File: config.mk
export PLATFORM = ihp-sg13g2
export DESIGN_NAME = z_chan_mux
export DESIGN_NICKNAME = d
export VERILOG_FILES = /design/src/rtl/z_chan_mux.sv
export SDC_FILE = /design/constraint.sdc
export NUM_CORES = 1
export LEC_CHECK = 0
export BUFFER_PORTS_ARGS = -buffer_cell sg13g2_buf_2
export CORE_MARGIN = 20
export CORE_UTILIZATION = 30
export CTS_CLUSTER_DIAMETER = 50
export DETAILED_ROUTE_END_ITERATION = 12
export SLEW_MARGIN = 20
export SYNTH_ARGS = -nofsm -noshare
export SYNTH_HDL_FRONTEND = slang
export SYNTH_SLANG_ARGS = --single-unit
File: constraint.sdc
create_clock -name iClk -period 1.8 [get_ports iClk]
set_clock_uncertainty 0.15 [all_clocks]
set_input_delay 0.09 -clock iClk [delete_from_list [all_inputs] [get_ports iClk]]
set_output_delay 0.09 -clock iClk [all_outputs]
set_load 0.01 [all_outputs]
File: src/rtl/z_chan_mux.sv
// z_chan_mux: registered N_CH-channel, W-bit selector.
// Channel switches use a valid/ready request handshake.
// After each switch the output is blanked for BLANK_CYC cycles, so
// downstream photon counters never see a partial switchover.
//
// Optional build macro: ZCHAN_MUX_SYNC_EN
//   When defined, every iSig bit passes through a 2-flop synchronizer
//   before selection. This gives 3-cycle data latency. Handshake and
//   blanking timing are unchanged, measured at the selector stage.
//   When undefined, iSig must be synchronous to iClk and latency is 1 cycle.
//
// State  | meaning
// -------+----------------------------------------------------------------
// RUN    | oSig tracks the active channel; switch requests are accepted
// BLANK  | switch in progress; outputs held at 0, cnt counts down to 0

module z_chan_mux #(
  parameter int N_CH      = 4,
  parameter int W         = 1,
  parameter int SEL_W     = 2,
  parameter int BLANK_CYC = 4,
  parameter int RST_SEL   = 0
) (
  input  logic              iClk,
  input  logic              iRst,
  input  logic [N_CH*W-1:0] iSig,
  input  logic [SEL_W-1:0]  iSel,
  input  logic              iSelVld,
  output logic              oSelRdy,
  output logic              oSelAck,
  output logic              oSelErr,
  output logic [SEL_W-1:0]  oCurSel,
  output logic [W-1:0]      oSig,
  output logic              oVld
);

  typedef enum logic {
    RUN   = 1'b0,
    BLANK = 1'b1
  } stateE;

  localparam logic [SEL_W-1:0] RstSel  = SEL_W'(RST_SEL);
  localparam logic [SEL_W:0]   NumCh   = (SEL_W+1)'(N_CH);
  // The counter is loaded with BLANK_CYC-1 because the acceptance edge
  // already counts as the first blanked cycle.
  localparam logic [7:0]       BlankLd = (BLANK_CYC > 0) ? 8'(BLANK_CYC - 1) : 8'd0;

  logic [N_CH*W-1:0] selData;

  stateE            state, stateNx;
  logic [7:0]       cnt, cntNx;
  logic [SEL_W-1:0] pend, pendNx;
  logic [SEL_W-1:0] curSel, curSelNx;
  logic [W-1:0]     sigR, sigNx;
  logic             vldR, vldNx;
  logic             ackR, ackNx;
  logic             errR, errNx;

`ifdef ZCHAN_MUX_SYNC_EN
  logic [N_CH*W-1:0] syncMeta;
  logic [N_CH*W-1:0] syncOut;

  // Two-flop synchronizer on every channel bit ahead of the selector.
  always_ff @(posedge iClk or posedge iRst) begin
    if (iRst) begin
      syncMeta <= '0;
      syncOut  <= '0;
    end else begin
      syncMeta <= iSig;
      syncOut  <= syncMeta;
    end
  end

  assign selData = syncOut;
`else
  assign selData = iSig;
`endif

  // Returns the W-bit slice of channel idx.
  // An out-of-range index yields 0; that case is never used for output data.
  function automatic logic [W-1:0] sliceCh(input logic [N_CH*W-1:0] data,
                                           input logic [SEL_W-1:0]  idx);
    logic [W-1:0] res;
    res = '0;
    for (int k = 0; k < N_CH; k++) begin
      if (idx == SEL_W'(k)) res = data[k*W +: W];
    end
    return res;
  endfunction

  // Next-state and next-output decode for the switch sequencer.
  always_comb begin
    stateNx  = state;
    cntNx    = cnt;
    pendNx   = pend;
    curSelNx = curSel;
    sigNx    = sliceCh(selData, curSel);
    vldNx    = 1'b1;
    ackNx    = 1'b0;
    errNx    = 1'b0;
    case (state)
      RUN: begin
        if (iSelVld) begin
          if ({1'b0, iSel} >= NumCh) begin
            errNx = 1'b1;
          end else if (iSel == curSel) begin
            ackNx = 1'b1;
          end else if (BLANK_CYC == 0) begin
            curSelNx = iSel;
            sigNx    = sliceCh(selData, iSel);
            ackNx    = 1'b1;
          end else begin
            stateNx = BLANK;
            pendNx  = iSel;
            cntNx   = BlankLd;
            sigNx   = '0;
            vldNx   = 1'b0;
          end
        end
      end
      BLANK: begin
        if (cnt == 8'd0) begin
          stateNx  = RUN;
          curSelNx = pend;
          sigNx    = sliceCh(selData, pend);
          ackNx    = 1'b1;
        end else begin
          cntNx = cnt - 8'd1;
          sigNx = '0;
          vldNx = 1'b0;
        end
      end
      default: begin
        stateNx = RUN;
        sigNx   = '0;
        vldNx   = 1'b0;
      end
    endcase
  end

  // State, counter and registered outputs.
  // Reset aborts any switch that is in flight.
  always_ff @(posedge iClk or posedge iRst) begin
    if (iRst) begin
      state  <= RUN;
      cnt    <= '0;
      pend   <= RstSel;
      curSel <= RstSel;
      sigR   <= '0;
      vldR   <= 1'b0;
      ackR   <= 1'b0;
      errR   <= 1'b0;
    end else begin
      state  <= stateNx;
      cnt    <= cntNx;
      pend   <= pendNx;
      curSel <= curSelNx;
      sigR   <= sigNx;
      vldR   <= vldNx;
      ackR   <= ackNx;
      errR   <= errNx;
    end
  end

  assign oSelRdy = (state == RUN);
  assign oSelAck = ackR;
  assign oSelErr = errR;
  assign oCurSel = curSel;
  assign oSig    = sigR;
  assign oVld    = vldR;

endmodule

; Word-level counts from Yosys, hierarchy flattened
; Index checks and enable logic that the tools add are counted.
[classes]
shifts = 0
n_mul = 0
eq_ne = 10
n_mux = 26
div = 0
reduce_logical = 6
n_lt_le_gt_ge = 0
bitwise_logic = 2
addsub = 1
[ops]
columns = cell, count
row1 = 8-bit 2-to-1 mux, 3
row2 = 1-bit 2-to-1 mux, 18
row3 = 8-bit case mux with 2 select lines, 1
row4 = 2-bit equality test (second input constant), 4
row5 = 8-bit zero test, 1
row6 = 1-bit case mux with 2 select lines, 4
row7 = 8-bit by 1-bit subtractor with 8-bit output (second input constant), 1
row8 = 2-bit != test (second input constant), 3
row9 = 3-bit AND reduction, 2
row10 = 2-bit by 1-bit equality test with 1-bit output (second input constant), 2
row11 = 2-bit zero test, 2
row12 = 2-bit equality test, 1
row13 = 1-bit inverter, 2
row14 = 2-bit AND reduction, 1
[totals]
mem_bits_ro = 0
mem_bits_rw = 0
memories = 0
input_bits = 9
ff_bits = 16
latchBits = 0
word_cells = 52

; Longest topological paths before layout
; Gate-level depths: netlist (run 1).
[logic_depth]
depth_word = 8
mapped_depth = 6
mapped_depth_nobuf = 5

; Worst setup path after synthesis (run 1)
; No wires, ideal clock.
[synth_path]
kind = reg-to-reg
start = register cnt[4]
end = register curSel[1], in the netlist oCurSel[1]
setup_slack_ns = 0.694
synth_period_minus_slack_ns = 1.106
t_arrival_ns = 0.837
path_stages_with_launch = 4
required_ns = 1.531
cell_sequence = dfrbpq_1 > nor4_2 > nand4_1 > mux2_1
[synth_via]
elab_chain_cells = 2
[synth_lines]
columns = item, line
row1 = start: declaration, 51  ; logic [7:0] cnt, cntNx;
row2 = start signal: assignment, 155  ; cnt <= cntNx;
row3 = 8-bit zero test, 122  ; if (cnt == 8'd0) begin
row4 = 2-bit AND reduction (no source line), n/a
row5 = end signal: assignment, 148  ; curSel <= RstSel;
row6 = end signal: assignment, 157  ; curSel <= curSelNx;
row7 = end: declaration, 53  ; logic [SEL_W-1:0] curSel, curSelNx;
; No other way between the ends.
; A chain may end at the register's enable or synchronous reset.

; Final worst setup path (run 1)
[layout_path]
start = register cnt[4]
end = register sigR, in the netlist oSig
[layout_via]
elab_chain_cells = 3
[layout_lines]
columns = item, line
row1 = 8-bit zero test, 122
row2 = 1-bit 2-to-1 mux, 122
row3 = 1-bit case mux with 2 select lines, 101  ; case (state)
row4 = via sigNx, 54  ; logic [W-1:0] sigR, sigNx;
row5 = end signal: assignment, 158  ; sigR <= sigNx;
row6 = end: declaration, 54
; The timed path passes the listed nets, and every way through them passes these cells.

==> metrics.yaml, run 1 <==
h-tree-depth: 2
die_w_um: 109
antennaDiodeCount: 0
dr.first_iter.drc_count: 33
routed_via_density: 6.20
slew_violations: 0
clockBufferDepth: 2
pin_count: 16
worstSetupEndpoint: "oSig$_DFF_PP0_"
setup-tns-final_ns: 0
netlist_top_cells_area: "dfrbpq_1, mux2_1, mux4_1, nand3_1, o21ai_1"
seq_area_um2: 784
cp.depth: 4
row_count: 17
worst_pin_slew_ns: 0.303
ys_ff_latch: 16
fp.dieH_um: 109
syn_nets: 79
worstSetupStartpointType: "flop"
critPathRequiredTime_ns: 1.71
routedLengthmetal2_mm: 1.33
nets: 105
hp-class: "input port to flop"
cp-startpoint: "cnt[4]$_DFFE_PP0P_"
fillers: 284
synth.avg_cell_area_um2: 20.2
timing.fmax_mhz: 766
grt_start_max_net_pins: 9
synth.distinct_cells: 24
die_area_um2: 11800
multiInputGateArea_um2: 581
grt_use_total_pct: 2.95
io_buffers: 14
drtAntennaViolNets: 0
wl_metal3_um: 916
drive_above_1_share_pct: 25.5
start_util_pct: 32.3
min_period_ns: 1.31
cp_max_fo: 7
wl_metal4_um: 19
cts_setup_buffers: 0
grt_pass1_vias: 620
dr_total_vias: 583
drv_cap: 0
irDropWorstVdd_mv: 3.01
rrSetupSlack_ns: 0.49
path_clk_slew_ns: 0.05
netlist_top_cells_count: "dfrbpq_1, nand3_1, o21ai_1"
timing.rr.end: "oSig$_DFF_PP0_"
synth_top_area_cell: "dfrbpq_1"
leakage_nw: 176
powerDensity_nw_per_um2: 776
taps: 0
utilization_pct: 37.9
syn_area_um2: 1420
dp_hpwl_mm: 1.77
critical_path.top_delay_family: "simple AND/OR/NAND/NOR gates"
routed_wl_mm: 2.26
rr_worst_depth: 4
grt_overflow: 0
synth_most_common_cell: "dfrbpq_1"
yosysSeqAreaShare_pct: 55.4
cts-buffers-inserted: 5
synth_flop_cell: "dfrbpq_1"
grt_first_pass_wirelength_mm: 3.84
status: "finished clean"
drcViolationCount: 0
relSlewSlack_pct: 87.9
r2r_start: "cnt[4]$_DFFE_PP0P_"
antenna_found_initial: 0
syn_to_final_growth_pct: 17.2
hold_viol: 0
crit_chain: "nor4_2 -> nand4_1 -> nor2b_1 -> a21o_1"
rsz0062_at_grt: "false"
worst-path-buf-inv: 0
path_class: "flop to flop"
drv_fanout: 0
worstPathArrival_ns: 1.21
worstSkewPairLatency_ns: 0.18
post_drt_wl_per_cell_um: 24.1
root_buffer: "buf_2"
endpoint_kind: "flop"
cts.sinks: 16
critical-path-max-stage-delay_ns: 0.34
cts_tree: "done"
finalCritPeriodShare_pct: 72.6
synth_top_cell_area_share_pct: 55.4
gp_congestion: 0.489
cts_hold_buffers: 4
slowest_stage: "nand4_1"
core_um2: 4380
netlist_instances: 70
ys_warn_count: 1
cts-resized-gates: 0
setup_viol_count_final: 0
drt-pass1-iter-count: 3
==> worst min path at each step <==
stage / from / end / cells after the start
finish: iSig[2] / oSig$_DFF_PP0_ / 3
global route: iSig[2] / oSig$_DFF_PP0_ / 3
CTS: iSig[2] / oSig$_DFF_PP0_ / 3
detailed placement: cnt[7]$_DFFE_PP0P_ / cnt[7]$_DFFE_PP0P_ / 1
global placement: iSel[0] / pend[0]$_DFFE_PP0P_ / 2
floorplan: iSel[0] / pend[0]$_DFFE_PP0P_ / 1
==> logic make-up (layout without fill, tap and decap cells) <==
| logic type | Yosys count | count (layout) | synth area share (%) |
|---|---|---|---|
| multiplexers | 7 | 7 | 11.8 |
| buffers and inverters | 7 | 31 | 3.08 |
| AND/OR/NAND/NOR | 24 | 24 | 18.3 |
| XOR/XNOR | 2 | 2 | 2.05 |
| other | 1 | 1 | 0.513 |
| AO/OA/AOI/OAI | 13 | 13 | 8.85 |
| flip-flops | 16 | 16 | 55.4 |
==> layer usage <==
metal   part of all wire, %  GRT usage (%)
Metal2                   59           7.68
Metal3                   41           4.51
Metal4                 0.84              0
Metal5                    0              0
==> where the power goes <==
part           internal [W]  total, W  switching [W]
clock network     0.0000549  0.000129      0.0000737
registers          0.000676  0.000753      0.0000770
logic              0.000219  0.000405       0.000186
==> layout by cell type, fill, tap and decap left out, types with 2 or more instances in the layout <==
cell type	instances
mux2_1	5
inv_1	5
mux4_1	2
nand2_1	3
buf_2	19
dfrbpq_1	16
or4_2	2
xnor2_1	2
a21o_1	2
buf_1	3
nand3b_1	2
nand3_1	8
o21ai_1	6
dlygate4sd3_1	4
a21oi_1	5
==> worst min-delay path: stages <==
cell and delay, ns:
buf_2 0.06, mux4_1 0.15, a21o_1 0.10
==> sequential cells by signal (all words and copies together) (netlist names) <==
signal and count:
cnt 8, oCurSel 2, oSelAck 1, oSig 1, oVld 1, pend 2, state 1
==> final cells by class <==
class,instances,share of cell area (%)
Clock buffer,5,2.74
Inverter,5,1.64
Multi-Input combinational cell,46,35.0
Sequential cell,16,47.3
Tie cell,1,0.438
Timing Repair Buffer,21,12.9
==> metrics by stage <==
step                setup WS [ns]  hold WS, ns  instances  total power [W]  instance area (um^2)
floorplan                   0.694       0.0692         70          0.00105                  1420
global placement            0.528        0.145         85          0.00115                  1550
detailed placement          0.510        0.144         85          0.00116                  1550
CTS                         0.489        0.116         94          0.00129                  1660
global route                0.369        0.133         94          0.00136                  1660
finish                      0.494        0.130         94          0.00129                  1660
Note: power is estimated with default switching activity, not from simulation.
==> inputs of run 2 (changes only) <==
==> constraint.sdc (replaced) <==
create_clock -name iClk -period 1.33 [get_ports iClk]
set_clock_uncertainty 0.15 [all_clocks]
set_input_delay 0.0665 -clock iClk [delete_from_list [all_inputs] [get_ports iClk]]
set_output_delay 0.0665 -clock iClk [all_outputs]
set_load 0.01 [all_outputs]
==> metrics.yaml, run 2 (synthesis gave the netlist of run 1 again) <==
seq_power_share_pct: 57.5  # was 58.5%
worstPathArrival_ns: 1.11  # was 1.21 ns
cts-buffers-inserted: 5  # unchanged
drive_above_1_share_pct: 26.8  # was 25.5%
taps: 0  # unchanged
grt_start_max_net_pins: 9  # unchanged
drt-pass1-iter-count: 4  # was 3
dp_hpwl_mm: 1.75  # was 1.77 mm
dr.first_iter.drc_count: 37  # was 33
timing.fmax_mhz: 837
crit_chain: "dlygate4sd3_1 -> buf_2 -> xnor2_1 -> a21oi_2 -> a21oi_1 -> inv_1 -> mux2_1"  # was nor4_2 -> nand4_1 -> nor2b_1 -> a21o_1
cts_tree: "done"  # unchanged
powerDensity_nw_per_um2: 1050  # was 776 nW/um^2
grt_overflow: 0  # unchanged
cp-startpoint: "iSel[0]"  # was cnt[4]$_DFFE_PP0P_
root_buffer: "buf_2"  # unchanged
irDropWorstVdd_mv: 5.59  # was 3.01 mV
relSlewSlack_pct: 91.2  # was 87.9%
io_buffers: 14  # unchanged
status: "finished clean"  # unchanged
final_common_cell: "buf_2"  # unchanged
min_period_ns: 1.20
routed_via_density: 6.04  # was 6.20
rsz0062_at_grt: "false"  # unchanged
post_drt_wl_per_cell_um: 24.5  # was 24.1 um
internal-power_w: 0.00131  # was 0.000949 W
grt_use_total_pct: 2.99  # was 2.95%
drv_cap: 0  # unchanged
drtAntennaViolNets: 0  # unchanged
die_w_um: 109  # unchanged
die_area_um2: 11800  # unchanged
hp-class: "input port to flop"  # unchanged
hold_viol: 0  # unchanged
start_util_pct: 32.3  # unchanged
clockBufferDepth: 2  # unchanged
cp.depth: 7  # was 4
power_frac_comb_pct: 32.7  # was 31.5%
p_sw_w: 0.000469  # was 0.000337 W
largest_register_ffs: 8  # unchanged
slew_violations: 0  # unchanged
finalCritPeriodShare_pct: 89.9
cp_max_fo: 4  # was 7
pin_count: 16  # unchanged
antennaDiodeCount: 0  # unchanged
worstSetupEndpoint: "cnt[0]$_DFFE_PP0P_"  # was oSig$_DFF_PP0_
grt_first_pass_wirelength_mm: 3.72  # was 3.84 mm
grt_pass1_vias: 606  # was 620
antenna_found_initial: 0  # unchanged
worst-path-buf-inv: 3  # was 0
endpoint_kind: "flop"  # unchanged
dr_total_vias: 586  # was 583
fp.dieH_um: 109  # unchanged
rr_worst_depth: 4  # unchanged
core_um2: 4380  # unchanged
timing.rr.end: "cnt[6]$_DFFE_PP0P_"  # was oSig$_DFF_PP0_
critical_path.top_delay_family: "buffers and inverters"  # was simple AND/OR/NAND/NOR gates
slowest_stage: "dlygate4sd3_1"  # was nand4_1
syn_to_final_growth_pct: 19.6  # was 17.2%
swShare_pct: 26.4  # was 26.2%
clock_power_share_pct: 9.8  # was 10.0%
path_clk_slew_ns: 0.05  # about the same
utilization_pct: 38.6  # was 37.9%
drcViolationCount: 0  # unchanged
min_from: "iSig[2]"  # unchanged
gp_congestion: 0.489  # about the same
worstSkewPairLatency_ns: 0.18  # about the same
setup_viol_count_final: 0  # unchanged
critPathRequiredTime_ns: 1.25  # was 1.71 ns
leakage_nw: 176  # about the same
drv_fanout: 0  # unchanged
routed_wl_mm: 2.38  # was 2.26 mm
path_class: "input port to flop"  # was flop to flop
r2r_start: "cnt[0]$_DFFE_PP0P_"  # was cnt[4]$_DFFE_PP0P_
h-tree-depth: 2  # unchanged
worstSetupStartpointType: "input port"  # was flop
cts.sinks: 16  # unchanged
fillers: 274  # was 284
setup-tns-final_ns: 0  # unchanged
nets: 108  # was 105
holdWs_ns: 0.101  # was 0.130 ns
rrSetupSlack_ns: 0.15  # was 0.49 ns
top_register: "cnt"  # unchanged
critical-path-max-stage-delay_ns: 0.37  # was 0.34 ns
row_count: 17  # unchanged
final_cell_mix: "buf_2, dfrbpq_1, nand3_1"  # unchanged
worst_pin_slew_ns: 0.220  # was 0.303 ns
run 2: worst min-delay path by stage:
| stage | cells after the start | slack [ns] | endpoint |
|---|---|---|---|
| after floorplan | 1 | 0.05 | pend[0]$_DFFE_PP0P_ |
| after global placement | 2 | 0.12 | pend[0]$_DFFE_PP0P_ |
| after detailed placement | 2 | 0.13 | pend[0]$_DFFE_PP0P_ |
| after CTS | 3 | 0.09 | oSig$_DFF_PP0_ |
| after global routing | 3 | 0.1 | oSig$_DFF_PP0_ |
| final | 3 | 0.10 | oSig$_DFF_PP0_ |
run 2: power groups by stage:
| stage | Sequential [W] | Combinational (W) | Clock [W] |
|---|---|---|---|
| final | 0.00102 | 0.000581 | 0.000175 |
| after global routing | 0.00104 | 0.000650 | 0.000200 |
| after CTS | 0.00102 | 0.000558 | 0.000182 |
| after detailed placement | 0.00104 | 0.000545 | 0 |
| after global placement | 0.00103 | 0.000547 | 0 |
| after floorplan | 0.00102 | 0.000399 | 0 |
run 2: worst min-delay path: stages:
cell,delay [ns]
buf_2,0.06
mux4_1,0.15
a21o_1,0.10
run 2: what timing repair did:
action                                 CTS  global route
gates resized for setup                  0             1
setup endpoints to repair                0             3
hold buffers                             4             0
setup buffers                            0             1
endpoints found under the hold margin    5             0
run 2: cell type report:
| class | count | area [um^2] | area share, % |
|---|---|---|---|
| clock buffers | 5 | 45.4 | 2.68 |
| inverters | 5 | 27.2 | 1.61 |
| multi-input cells | 46 | 586 | 34.6 |
| flip-flops and latches | 16 | 784 | 46.3 |
| tie cells | 1 | 7.26 | 0.429 |
| repair buffers | 24 | 243 | 14.4 |
run 2: metal layers:
metal,vias to the layer above,routed length (um),global-route usage [%]
Metal1,318,-,-
Metal2,264,1330,7.36
Metal3,4,1010,4.90
Metal4,0,40,0
Metal5,-,0,0
run 2: per-stage QoR:
step | std cells | area [um^2] | setup WS (ns) | total power [W]
floorplan | 70 | 1420 | 0.224 | 0.00142
global placement | 87 | 1560 | 0.128 | 0.00158
detailed placement | 87 | 1560 | 0.116 | 0.00158
CTS | 96 | 1670 | 0.0947 | 0.00176
global route | 97 | 1690 | 0.0402 | 0.00189
finish | 97 | 1690 | 0.135 | 0.00178
